===== config.mk =====
export PLATFORM = ihp-sg13g2
export DESIGN_NAME = rx_tlp_dispatcher
export DESIGN_NICKNAME = d
export VERILOG_FILES = /design/src/rtl/rx_tlp_dispatcher_pkg.sv /design/src/rtl/rx_tlp_timeout.sv /design/src/rtl/rx_tlp_dispatcher.sv
export SDC_FILE = /design/constraint.sdc
export NUM_CORES = 1
export LEC_CHECK = 0
export BUFFER_PORTS_ARGS = -buffer_cell sg13g2_buf_2
export CORE_UTILIZATION = 50
export CTS_BUF_LIST = sg13g2_buf_8
export DETAILED_ROUTE_END_ITERATION = 16
export PLACE_DENSITY = 0.75
export SLEW_MARGIN = 10
export SYNTH_ARGS = -nofsm -noshare
export SYNTH_HDL_FRONTEND = slang
export SYNTH_HIERARCHICAL = 1
export SYNTH_SLANG_ARGS = --single-unit

===== constraint.sdc =====
create_clock -name clk -period 2.85 [get_ports clk]
set_clock_uncertainty 0.1 [all_clocks]
set_input_delay 0.57 -clock clk [delete_from_list [all_inputs] [get_ports clk]]
set_output_delay 0.57 -clock clk [all_outputs]
set_load 0.02 [all_outputs]

===== src/rtl/rx_tlp_dispatcher_pkg.sv =====
// Shared definitions for the RX TLP dispatcher: default sizing, the
// one-hot FSM encoding and a small unsigned min helper.
package rx_tlp_dispatcher_pkg;

  localparam int DEF_BUF_AW         = 15;
  localparam int DEF_TLP_QW_LOG2    = 4;
  localparam int DEF_TLP_QW         = 1 << DEF_TLP_QW_LOG2;
  localparam int DEF_PAGE_QW_LOG2   = 18;
  localparam int DEF_PAGE_QW        = 1 << DEF_PAGE_QW_LOG2;
  localparam int DEF_HDR_QW         = 16;
  localparam int DEF_TIMEOUT_CYCLES = 65536;
  localparam int DEF_MAX_BURST      = 8;

  // One-hot dispatcher states
  typedef enum logic [5:0] {
    ST_IDLE     = 6'b000001,
    ST_CALC     = 6'b000010,
    ST_REQ      = 6'b000100,
    ST_UPD      = 6'b001000,
    ST_PAGE_REQ = 6'b010000,
    ST_PAGE_UPD = 6'b100000
  } state_t;

  function automatic logic [31:0] min_u32(input logic [31:0] a, input logic [31:0] b);
    return (a < b) ? a : b;
  endfunction

endpackage


===== src/rtl/rx_tlp_timeout.sv =====
// Idle timeout generator with a sticky flush request. The counter runs
// only while 'run' is high; a flush pulse is remembered until the
// dispatcher is back in IDLE ('consume') and acts as an immediate timeout.
module rx_tlp_timeout
  import rx_tlp_dispatcher_pkg::*;
#(
  parameter int TIMEOUT_CYCLES = DEF_TIMEOUT_CYCLES
) (
  input  logic clk,
  input  logic reset,
  input  logic run,
  input  logic flush_req,
  input  logic consume,
  output logic timeout
);

  localparam int CNT_W = (TIMEOUT_CYCLES > 1) ? $clog2(TIMEOUT_CYCLES) : 1;
  localparam logic [CNT_W-1:0] CNT_LAST = CNT_W'(TIMEOUT_CYCLES - 1);

  logic [CNT_W-1:0] r_cnt;
  logic             r_flush;
  logic             w_expired;

  assign w_expired = run && (r_cnt == CNT_LAST);
  assign timeout   = w_expired || r_flush;

  // Idle counter: clears when not running, wraps after firing once
  always_ff @(posedge clk) begin
    if (reset) begin
      r_cnt <= '0;
    end else if (!run || w_expired) begin
      r_cnt <= '0;
    end else begin
      r_cnt <= r_cnt + CNT_W'(1);
    end
  end

  // Sticky flush: a new pulse wins over consumption in the same cycle
  always_ff @(posedge clk) begin
    if (reset) begin
      r_flush <= 1'b0;
    end else begin
      r_flush <= flush_req | (r_flush & ~consume);
    end
  end

endmodule


===== src/rtl/rx_tlp_dispatcher.sv =====
// RX TLP dispatcher: turns committed ring-buffer qwords into DMA TLP
// requests of 1..TLP_QW qwords, never crossing a host huge page, and
// requests a page change when the page fills or idles while dirty.
module rx_tlp_dispatcher
  import rx_tlp_dispatcher_pkg::*;
#(
  parameter int BUF_AW         = DEF_BUF_AW,
  parameter int TLP_QW_LOG2    = $clog2(DEF_TLP_QW),
  parameter int PAGE_QW_LOG2   = $clog2(DEF_PAGE_QW),
  parameter int HDR_QW         = DEF_HDR_QW,
  parameter int TIMEOUT_CYCLES = DEF_TIMEOUT_CYCLES,
  parameter int MAX_BURST      = DEF_MAX_BURST
) (
  input  logic                    clk,
  input  logic                    reset,
  input  logic [BUF_AW-1:0]       commited_wr_address,
  input  logic                    flush_req,
  output logic                    trigger_tlp,
  input  logic                    trigger_tlp_ack,
  output logic [TLP_QW_LOG2:0]    qwords_to_send,
  output logic [PAGE_QW_LOG2:0]   page_qword_offset,
  output logic                    change_huge_page,
  input  logic                    change_huge_page_ack,
  output logic [BUF_AW-1:0]       commited_rd_address,
  output logic                    busy
);

  localparam int TLP_QW  = 1 << TLP_QW_LOG2;
  localparam int PAGE_QW = 1 << PAGE_QW_LOG2;
  localparam int PG_W    = PAGE_QW_LOG2 + 1;
  localparam int SZ_W    = TLP_QW_LOG2 + 1;
  localparam int BURST_W = $clog2(MAX_BURST + 1);

  localparam logic [PG_W-1:0]    PAGE_QW_P = PG_W'(PAGE_QW);
  localparam logic [PG_W-1:0]    HDR_QW_P  = PG_W'(HDR_QW);
  localparam logic [BUF_AW-1:0]  TLP_QW_B  = BUF_AW'(TLP_QW);

  state_t              r_state;
  logic [BUF_AW-1:0]   r_pending;
  logic [BUF_AW-1:0]   r_rd;
  logic [PG_W-1:0]     r_page_cnt;
  logic [PG_W-1:0]     r_offset;
  logic [SZ_W-1:0]     r_qwords;
  logic [BURST_W-1:0]  r_burst;
  logic                r_dirty;
  logic                r_trigger;
  logic                r_change;

  logic                w_idle;
  logic                w_run;
  logic                w_timeout;
  logic                w_pending_nz;
  logic                w_pending_ge_tlp;
  logic [PG_W-1:0]     w_page_space;
  logic [SZ_W-1:0]     w_calc_size;
  logic [BUF_AW-1:0]   w_rd_next;
  logic [BUF_AW-1:0]   w_pending_after;
  logic [PG_W-1:0]     w_page_cnt_next;
  logic [BURST_W-1:0]  w_burst_next;

  assign w_idle           = (r_state == ST_IDLE);
  assign w_pending_nz     = (r_pending != '0);
  assign w_pending_ge_tlp = (r_pending >= TLP_QW_B);
  assign w_run            = w_idle && (w_pending_nz || r_dirty);
  assign w_page_space     = PAGE_QW_P - r_page_cnt;
  assign w_calc_size      = SZ_W'(min_u32(min_u32(32'(TLP_QW), 32'(r_pending)), 32'(w_page_space)));
  assign w_rd_next        = r_rd + BUF_AW'(r_qwords);
  assign w_pending_after  = commited_wr_address - w_rd_next;
  assign w_page_cnt_next  = r_page_cnt + PG_W'(r_qwords);
  assign w_burst_next     = r_burst + BURST_W'(1);

  assign trigger_tlp         = r_trigger;
  assign change_huge_page    = r_change;
  assign qwords_to_send      = r_qwords;
  assign page_qword_offset   = r_offset;
  assign commited_rd_address = r_rd;
  assign busy                = !w_idle;

  rx_tlp_timeout #(
    .TIMEOUT_CYCLES(TIMEOUT_CYCLES)
  ) u_timeout (
    .clk      (clk),
    .reset    (reset),
    .run      (w_run),
    .flush_req(flush_req),
    .consume  (w_idle),
    .timeout  (w_timeout)
  );

  // Pending qwords; in UPD take the post-update value so CALC never sees a stale count
  always_ff @(posedge clk) begin
    if (reset) begin
      r_pending <= '0;
    end else if (r_state == ST_UPD) begin
      r_pending <= w_pending_after;
    end else begin
      r_pending <= commited_wr_address - r_rd;
    end
  end

  // Dispatcher FSM with registered request outputs and pointer bookkeeping
  always_ff @(posedge clk) begin
    if (reset) begin
      r_state    <= ST_IDLE;
      r_trigger  <= 1'b0;
      r_change   <= 1'b0;
      r_qwords   <= '0;
      r_offset   <= HDR_QW_P;
      r_page_cnt <= HDR_QW_P;
      r_rd       <= '0;
      r_dirty    <= 1'b0;
      r_burst    <= '0;
    end else begin
      case (r_state)
        ST_IDLE: begin
          if ((w_page_space == '0) && (w_pending_nz || r_dirty)) begin
            r_change <= 1'b1;
            r_state  <= ST_PAGE_REQ;
          end else if (w_pending_ge_tlp || (w_pending_nz && w_timeout)) begin
            r_burst <= '0;
            r_state <= ST_CALC;
          end else if (r_dirty && w_timeout) begin
            r_change <= 1'b1;
            r_state  <= ST_PAGE_REQ;
          end
        end
        ST_CALC: begin
          if (w_calc_size == '0) begin
            r_change <= 1'b1;
            r_state  <= ST_PAGE_REQ;
          end else begin
            r_qwords  <= w_calc_size;
            r_offset  <= r_page_cnt;
            r_trigger <= 1'b1;
            r_state   <= ST_REQ;
          end
        end
        ST_REQ: begin
          if (trigger_tlp_ack) begin
            r_trigger <= 1'b0;
            r_state   <= ST_UPD;
          end
        end
        ST_UPD: begin
          r_rd       <= w_rd_next;
          r_page_cnt <= w_page_cnt_next;
          r_dirty    <= 1'b1;
          r_burst    <= w_burst_next;
          if (w_page_cnt_next == PAGE_QW_P) begin
            r_change <= 1'b1;
            r_state  <= ST_PAGE_REQ;
          end else if ((w_burst_next < BURST_W'(MAX_BURST)) && (w_pending_after >= TLP_QW_B)) begin
            r_state <= ST_CALC;
          end else begin
            r_state <= ST_IDLE;
          end
        end
        ST_PAGE_REQ: begin
          if (change_huge_page_ack) begin
            r_change   <= 1'b0;
            r_page_cnt <= HDR_QW_P;
            r_dirty    <= 1'b0;
            r_state    <= ST_PAGE_UPD;
          end
        end
        ST_PAGE_UPD: begin
          r_state <= ST_IDLE;
        end
        default: begin
          r_trigger <= 1'b0;
          r_change  <= 1'b0;
          r_state   <= ST_IDLE;
        end
      endcase
    end
  end

endmodule

# Yosys cells after proc, flatten, opt, wreduce, memory -nomap -nowiden
# Index checks and enable logic that the tools add are counted.
# totals
regBits	103
inputBits	20
output_inout_bits	42
elab_cells	102
# op_classes
addsub	7
n_lt_le_gt_ge	5
eq_ne	18
mux	28
bitwise_logic	6
n_reduce_logical	26
# op_table
cell	n
one-hot mux 19 bit (2 select lines)	1
>= comparator 15 x 5 -> 1 bit (second input constant)	2
2-to-1 mux 15 bit	2
2-to-1 mux 6 bit	5
one-hot mux 6 bit (5 select lines)	1
subtractor 15 bit	2
adder 19 x 5 -> 19 bit	1
== test 19 bit (second input constant)	1
zero test 19 bit	1
less-than comparator 15 x 19 -> 1 bit	1
2-to-1 mux 19 bit	1
subtractor 19 bit (first input constant)	1
adder 16 x 1 -> 16 bit (second input constant)	1
== test 16 bit (second input constant)	1
adder 15 x 5 -> 15 bit	1
less-than comparator 5 x 15 -> 1 bit (first input constant)	1
2-to-1 mux 5 bit	3
nonzero test 15 bit	1
!= test 2 bit (second input constant)	6
AND reduction 3 bit	3
2-to-1 mux 1 bit	8
2-to-1 mux 4 bit	2
one-hot mux 4 bit (2 select lines)	1
== test 6 x 1 -> 1 bit (second input constant)	1
26 further kinds	42

# Longest topological paths before layout
# Gate-level depths: netlist (run 1).
# depth
depth_word	10
mapped_depth	18
mapped_depth_nobuf	16

# Modules after synthesis
# The synthesis (run 1) kept the hierarchy.
# modules_own_cells
module	n_inst	cells_each	area_per_inst_um2	seq_area_each_um2
rx_tlp_dispatcher	1	951	12275.5	4213.0
rx_tlp_timeout	1	85	1536.8	832.8

# Least setup slack after synthesis (run 1)
# No wires, ideal clock.
# synth_path
path_kind	input -> register
startpoint	input commited_wr_address[0]
endpoint	register r_state[1]
arrival_ps	2514
slack_ps	117
path_stages	16
n_path_buf	3
cell_sequence	buf_2 nand2b_1 a21oi_1 a21oi_1 or4_1 a221oi_1 a221oi_1 or3_1 buf_4 a221oi_1 buf_2 and4_1 nor4_2 xnor2_1 o21ai_1 or2_1
# synth_between
elab_chain_cells	6
# synth_rtl
element	line	text
from (decl)	rx_tlp_dispatcher.sv:16	input logic [BUF_AW-1:0] commited_wr_address,
subtractor 15 bit	rx_tlp_dispatcher.sv:68	assign w_pending_after = commited_wr_address - w_rd_next;
>= comparator 15 x 5 -> 1 bit	rx_tlp_dispatcher.sv:152	end else if ((w_burst_next < BURST_W'(MAX_BURST)) && (w_pending_after >= TLP_QW_B)) begin
logical AND 1 bit	rx_tlp_dispatcher.sv:152	
2-to-1 mux 2 bit	rx_tlp_dispatcher.sv:152	
2-to-1 mux 5 bit	rx_tlp_dispatcher.sv:149	if (w_page_cnt_next == PAGE_QW_P) begin
one-hot mux 6 bit (5 select lines)	rx_tlp_dispatcher.sv:114	case (r_state)
to (signal assigned)	rx_tlp_dispatcher.sv:151	r_state <= ST_PAGE_REQ;
to (signal assigned)	rx_tlp_dispatcher.sv:153	r_state <= ST_CALC;
to (signal assigned)	rx_tlp_dispatcher.sv:155	r_state <= ST_IDLE;
to (decl)	rx_tlp_dispatcher.sv:38	state_t r_state;
# No other way between the ends.
# A chain may end at the register's enable or synchronous reset.

# Worst setup path in the final report (run 1)
# layout_path
startpoint	register r_qwords[1] (netlist: qwords_to_send[1])
endpoint	register r_state[1]
# layout_between
elab_chain_cells	7
# layout_rtl
element	line	text
from (decl)	rx_tlp_dispatcher.sv:43	logic [SZ_W-1:0] r_qwords;
from (signal assigned)	rx_tlp_dispatcher.sv:132	r_qwords <= w_calc_size;
adder 15 x 5 -> 15 bit	rx_tlp_dispatcher.sv:67	assign w_rd_next = r_rd + BUF_AW'(r_qwords);
subtractor 15 bit	rx_tlp_dispatcher.sv:68	
>= comparator 15 x 5 -> 1 bit	rx_tlp_dispatcher.sv:152	
logical AND 1 bit	rx_tlp_dispatcher.sv:152	
2-to-1 mux 2 bit	rx_tlp_dispatcher.sv:152	
2-to-1 mux 5 bit *	rx_tlp_dispatcher.sv:149	
one-hot mux 6 bit (5 select lines) *	rx_tlp_dispatcher.sv:114	
# Every way passes the cells marked *; elsewhere a longest branch is shown, timed or not.

==> results.py, run 1 <==
metrics = {
    "status": {
        "status": "complete, but fails checks",
        "violations": "max-fanout violations",
    },
    "pwr": {
        "power_w": 0.00310,
        "power_density_nw_per_um2": 201,
        "leakagePower_nw": 758,
        "peakVddDrop_mv": 5.86,
    },
    "setup_path": {
        "r2r-end": "r_state[1]",
        "worst_path_most_repeated_cell": "a221oi_1",
        "crit_path_start_kind": "flip-flop",
        "slowest_delay_ns": 0.26,
        "worstSetupPathType": "reg2reg",
        "cp.arrival_ns": 2.68,
        "critPathMaxFanout": 7,
        "rrSetupSlack_ns": 0.19,
        "cp.required_ns": 2.87,
        "worst_path_max_delay_cell": "dfrbpq_1",
        "end_kind": "flip-flop",
        "reg2reg_from": "qwords_to_send[1]",
        "path_cells": "or2_1 -> a221oi_1 -> buf_2 -> nor2_1 -> nand2b_2 -> a221oi_1 -> a221oi_1 -> or3_1 -> a221oi_1 -> buf_2 -> and4_1 -> nor4_2 -> xnor2_1 -> o21ai_1 -> or2_1",
        "rr_worst_depth": 15,
    },
    "die": {
        "die_y_um": 201,
        "tap_cells": 0,
        "row_count": 43,
        "dieArea_sq_um": 40500,
        "ios": 62,
        "die_w_um": 201,
        "core_sq_um": 26900,
        "start_util_pct": 51.3,
    },
    "logic_synthesis": {
        "synth_area_sq_um": 13800,
        "synth_top_area_share_pct": 36.5,
        "synth.area.mux_share_pct": 1.18,
        "synth_warnings": 4,
        "synth.distinct_cells": 34,
        "synth_top_area_cell": "dfrbpq_1",
        "syn_area_per_cell_sq_um": 13.3,
        "synth_xor_area_share_pct": 8.62,
        "synth_compound_area_share_pct": 15.1,
        "ys_ff_latch": 103,
        "yosysSeqAreaShare_pct": 36.5,
        "synthTopCellsByArea": "dfrbpq_1 37%, nor2_1 8.2%, xnor2_1 7.3%",
        "syn_inst": 1036,
        "synth_comb_area_leader": "simple AND/OR/NAND/NOR gates",
        "yosys.area_share.simple_pct": 31.6,
        "yosys_most_used_dff": "dfrbpq_1",
    },
    "timing": {
        "rsz0062_at_grt": "no",
        "relSlewSlack_pct": 83.0,
        "maxSlewViolCount": 0,
        "post-route-min-period_ns": 2.66,
        "hold_violations": 0,
        "fanout_violations": 1,
        "setup_viol": 0,
        "min_period_over_period_pct": 93.4,
        "worst_slew_pin_slew_ns": 0.426,
        "clock.fmax_mhz": 376,
        "holdWs_ns": 0.196,
    },
    "detailed_routing": {
        "wl_metal2_um": 13800,
        "highest_layer": "Metal5",
        "wl_um": 25600,
        "wl_metal4_um": 985,
        "drt_pass1_iterations": 5,
        "num_vias": 7276,
        "wl_per_cell_um": 20.8,
        "drt_first_iter_violations": 445,
        "drcViolationCount": 0,
        "avgViaCountPerCell": 5.93,
        "wl_metal3_um": 10800,
        "drtAntennaViolNets": 0,
    },
    "placed_design": {
        "placed_area_sq_um": 15000,
        "numPortBuffers": 61,
        "gp_congestion": 0.470,
        "hpwl_um": 20200,
    },
    "hold_path": {
        "hold_start": "page_qword_offset[16]",
        "hp-class": "reg2reg",
        "min_path_cells": 2,
        "hold_end": "page_qword_offset[16]",
    },
    "cts": {
        "cts_buffers": 17,
        "path_clk_slew_ns": 0.03,
        "postCtsHoldBufs": 0,
        "ctsHtreeMaxLevel": 4,
        "cts_num_sinks": 103,
        "insertion_delay_ns": 0.23,
        "cts_tree": "built",
        "cts_buffer_depth": 2,
        "cts_root_buf": "buf_8",
    },
    "layout": {
        "flow.area_growth_from_synthesis_pct": 11.9,
        "final_nets": 1240,
        "fin_util_pct": 57.4,
        "diodes": 0,
        "drive_gt1_share_pct": 7.50,
        "fill_cells": 1583,
        "stdcell_area_sq_um": 15500,
    },
    "global_route": {
        "grt_first_pass_wirelength_um": 41500,
        "grt_usage_pct": 8.56,
        "grt_max_degree": 17,
        "grt_overflow": 0,
        "antenna_found_initial": 0,
        "grt_pass1_vias": 7032,
    },
    "job": {
        "maxCapViolations": 0,
    },
}
## critical path, delay by kind of cell (launching register included)
kind | cells | cell delay, ns
AND/OR/NAND/NOR | 7 | 0.89
AO/OA/AOI/OAI | 5 | 0.88
XOR/XNOR | 1 | 0.12
buffers and inverters | 2 | 0.30
flip-flops | 1 | 0.26
## worst max path at each step
| stage | start | end | slack [ns] | cells after the start |
|---|---|---|---|---|
| 2_1_floorplan | commited_wr_address[0] | r_state[1] | 0.12 | 16 |
| 3_3_place_gp | commited_wr_address[0] | r_state[1] | 0.006 | 15 |
| 3_5_place_dp | commited_wr_address[0] | r_state[1] | -0.07 | 15 |
| 4_1_cts | qwords_to_send[1] | r_state[1] | 0.11 | 14 |
| 5_1_grt | qwords_to_send[1] | r_state[1] | 0.008 | 15 |
| 6_report | qwords_to_send[1] | r_state[1] | 0.19 | 15 |
## cells in the mapped netlist (all sizes together), types with 23 or more instances
| library cell | count |
|---|---|
| nand2 | 123 |
| dfrbpq | 103 |
| and2 | 23 |
| a21oi | 92 |
| nor4 | 30 |
| nor2 | 157 |
| nand2b | 25 |
| inv | 44 |
| o21ai | 66 |
| nand3 | 40 |
| nor3 | 27 |
| xnor2 | 69 |
| buf | 81 |
## kinds of logic after synthesis
kind of cell,Yosys count
xor gates and xnor gates,82
AOI/OAI and AO/OA,210
other,2
buffers and inverters,125
muxes,9
DFF,103
and+or+nand+nor,505
## state kept, by name, indices dropped and copies added (netlist names)
signal,flops
u_timeout/r_flush,1
commited_rd_address,15
trigger_tlp,1
r_pending,15
u_timeout/r_cnt,16
change_huge_page,1
r_dirty,1
page_qword_offset,19
r_state,6
qwords_to_send,5
r_burst,4
r_page_cnt,19
## metrics by stage
step | cells | worst slack (ns) | TNS [ns]
global route | 1227 | 0.00819 | 0
finish | 1227 | 0.188 | 0
global placement | 1198 | 0.00583 | 0
CTS | 1224 | 0.108 | 0
detailed placement | 1198 | -0.0707 | -0.255
floorplan | 1137 | 0.117 | 0
## cells in the final DEF (no fill, tap or decap), drive strengths merged
cell	count
o21ai	66
or3	3
a21o	18
nor2	157
nand3b	8
xnor2	69
nand4	18
nand3	40
a221oi	15
dfrbpq	103
nand2	123
and4	5
and2	23
a22oi	19
or4	5
and3	5
or2	19
nor3	27
nand2b	25
inv	53
nor4	30
nor2b	17
xor2	13
mux2	9
buf	162
a21oi	92
tiehi	103
## final cells by class
type | instances | area, sq um | share of cell area (%)
timing repair buffer | 145 | 1170 | 7.57
clock inverter | 9 | 49.0 | 0.317
sequential | 103 | 5050 | 32.7
inverter | 44 | 240 | 1.55
multi-input combinational | 806 | 7800 | 50.5
tie | 103 | 748 | 4.84
clock buffer | 17 | 401 | 2.59
## report_power, final
group	internal, W	switching [W]	total, W
Combinational	0.0000971	0.000181	0.000279
Sequential	0.00200	0.0000190	0.00202
Clock	0.000445	0.000359	0.000804
## timing repair
| item | CTS | global route |
|---|---|---|
| setup endpoints to repair | 0 | 4 |
| setup buffers | 0 | 3 |
| resized for setup | 0 | 3 |
## routing by layer
| metal | global-route usage [%] | vias to the layer above |
|---|---|---|
| Metal1 | - | 3846 |
| Metal4 | 0.210 | 3 |
| Metal2 | 21.6 | 3236 |
| Metal3 | 13.3 | 191 |
| Metal5 | 0 | - |
Power figures use the tool's default switching activity.
==> inputs of run 2 (changes only) <==
--- a/config.mk
+++ b/config.mk
@@ -6,9 +6,12 @@
 export NUM_CORES = 1
 export LEC_CHECK = 0
 export BUFFER_PORTS_ARGS = -buffer_cell sg13g2_buf_2
+export CAP_MARGIN = 0
+export CORE_MARGIN = 20
 export CORE_UTILIZATION = 50
 export CTS_BUF_LIST = sg13g2_buf_8
 export DETAILED_ROUTE_END_ITERATION = 16
+export GPL_ROUTABILITY_DRIVEN = 0
 export PLACE_DENSITY = 0.75
 export SLEW_MARGIN = 10
 export SYNTH_ARGS = -nofsm -noshare
==> results.py, run 2 (synthesized netlist as in run 1, its figures left out) <==
metrics = {
    "status": {
        "status": "complete, but fails checks",
        "violations": "max-fanout violations",
    },
    "pwr": {
        "p_sw_w": 0.000564,
        "swShare_pct": 18.2,
        "power_w": 0.00310,
        "power_density_nw_per_um2": 200,
        "peakVddDrop_mv": 4.07,
        "p_int_w": 0.00254,
        "p_seq_share_pct": 64.9,
        "p_comb_share_pct": 9.1,
        "leakagePower_nw": 762,
        "clockPowerShare_pct": 25.9,
    },
    "die": {
        "core_sq_um": 26900,
        "tap_cells": 0,
        "die_w_um": 206,
        "die_y_um": 206,
        "ios": 62,
        "start_util_pct": 51.3,
        "dieArea_sq_um": 42500,
        "row_count": 43,
    },
    "detailed_routing": {
        "drt_first_iter_violations": 411,
        "wl_per_cell_um": 20.8,
        "wl_um": 25600,
        "num_vias": 7154,
        "avgViaCountPerCell": 5.82,
        "drtAntennaViolNets": 0,
        "drcViolationCount": 0,
        "drt_pass1_iterations": 4,
    },
    "timing": {
        "rsz0062_at_grt": "no",
        "holdWs_ns": 0.195,
        "min_period_over_period_pct": 94.0,
        "hold_violations": 0,
        "fanout_violations": 1,
        "clock.fmax_mhz": 373,
        "relSlewSlack_pct": 82.9,
        "setup_viol": 0,
        "worst_slew_pin_slew_ns": 0.428,
        "setup-tns-final_ns": 0,
        "post-route-min-period_ns": 2.68,
        "maxSlewViolCount": 0,
    },
    "placed_design": {
        "numPlacedInstances": 1195,
        "numPortBuffers": 61,
        "hpwl_um": 20300,
    },
    "global_route": {
        "grt_first_pass_wirelength_um": 41500,
        "grt_max_degree": 17,
        "grt_overflow": 0,
        "grt_pass1_vias": 6978,
        "antenna_found_initial": 0,
        "grt_usage_pct": 8.15,
    },
    "setup_path": {
        "crit_path_start_kind": "flip-flop",
        "cp.arrival_ns": 2.69,
        "end_kind": "flip-flop",
        "reg2reg_from": "qwords_to_send[0]",
        "critPathMaxFanout": 8,
        "rr_worst_depth": 16,
        "r2r-end": "r_pending[13]",
        "cp.required_ns": 2.86,
        "worstSetupEndpoint": "r_pending[13]",
        "worstSetupPathType": "reg2reg",
        "rrSetupSlack_ns": 0.17,
        "critPathLaunch": "qwords_to_send[0]",
    },
    "cts": {
        "postCtsHoldBufs": 0,
        "cts_buffers": 17,
        "path_clk_slew_ns": 0.03,
        "insertion_delay_ns": 0.23,
        "cts_root_buf": "buf_8",
        "cts_buffer_depth": 2,
        "cts_num_sinks": 103,
        "ctsHtreeMaxLevel": 4,
        "cts_tree": "built",
    },
    "hold_path": {
        "min_path_cells": 2,
        "hp-class": "reg2reg",
    },
    "layout": {
        "final_nets": 1243,
        "fin_util_pct": 57.5,
        "diodes": 0,
        "drive_gt1_share_pct": 7.64,
        "fill_cells": 1576,
        "final_common_cell": "nor2_1",
        "layout_common_cells": "156 x nor2_1, 123 x nand2_1, 103 x dfrbpq_1, 103 x tiehi, 91 x a21oi_1",
        "fin_cells": 1230,
        "flow.area_growth_from_synthesis_pct": 12.1,
    },
    "job": {
        "maxCapViolations": 0,
    },
}
## run 2: cell count changes in the layout (fill, tap and decap cells not counted)
cell | previous run | this run
a21oi_1 | 92 | 91
buf_2 | 65 | 64
nor3_2 | 2 | 3
nor2_2 | 0 | 1
buf_1 | 80 | 84
nor3_1 | 25 | 24
a21oi_2 | 0 | 1
nor2_1 | 157 | 156
## run 2: critical path, stage by stage, from the launching register on
cell and delay [ns]:
dfrbpq_1 0.26, and2_1 0.19, a221oi_1 0.10, buf_2 0.12, a21o_1 0.16, a21o_2 0.21
buf_1 0.11, o21ai_1 0.09, and4_1 0.20, nand2_1 0.15, a221oi_1 0.18, buf_2 0.15
or2_1 0.09, o21ai_1 0.06, a221oi_1 0.20, xor2_1 0.14, nor2_1 0.04
## run 2: power groups by stage
stage	Combinational, W	Clock, W	Sequential, W
6_report	0.000283	0.000805	0.00202
5_1_grt	0.000319	0.000880	0.00202
4_1_cts	0.000278	0.000830	0.00202
3_5_place_dp	0.000277	0	0.00204
3_3_place_gp	0.000272	0	0.00204
2_1_floorplan	0.000204	0	0.00204
## run 2: layer usage
layer   wire, um  global-route usage, %
Metal2     14000                   20.8
Metal3     10800                   12.7
Metal4       869                      0
Metal5         6                      0
## run 2: final cells by class
type	instances	area [sq um]	area share, %
multi-input cells	806	7820	50.5
flip-flops and latches	103	5050	32.6
repair buffers	148	1190	7.68
tie cells	103	748	4.83
clock buffers	17	401	2.59
inverters	44	240	1.55
clock inverters	9	49.0	0.316
## run 2: stage by stage
step / instance area, sq um / setup WS (ns)
global route: 15500 / 0.0120
CTS: 15400 / 0.0980
finish: 15500 / 0.172
global placement: 15000 / 0.0116
floorplan: 14500 / 0.117
detailed placement: 15000 / -0.0442
## run 2: worst min-delay path by stage
stage,startpoint,endpoint,slack (ns)
final,page_qword_offset[9],page_qword_offset[9],0.19
after global routing,page_qword_offset[9],page_qword_offset[9],0.21
after CTS,page_qword_offset[9],page_qword_offset[9],0.20
after detailed placement,page_qword_offset[10],page_qword_offset[10],0.19
after global placement,page_qword_offset[11],page_qword_offset[11],0.19
after floorplan,u_timeout/r_flush,u_timeout/r_flush,0.18
## run 2: timing repair
| item | CTS | global route |
|---|---|---|
| resized for setup | 0 | 6 |
| endpoints found under the setup margin | 0 | 4 |
| setup buffers | 0 | 9 |
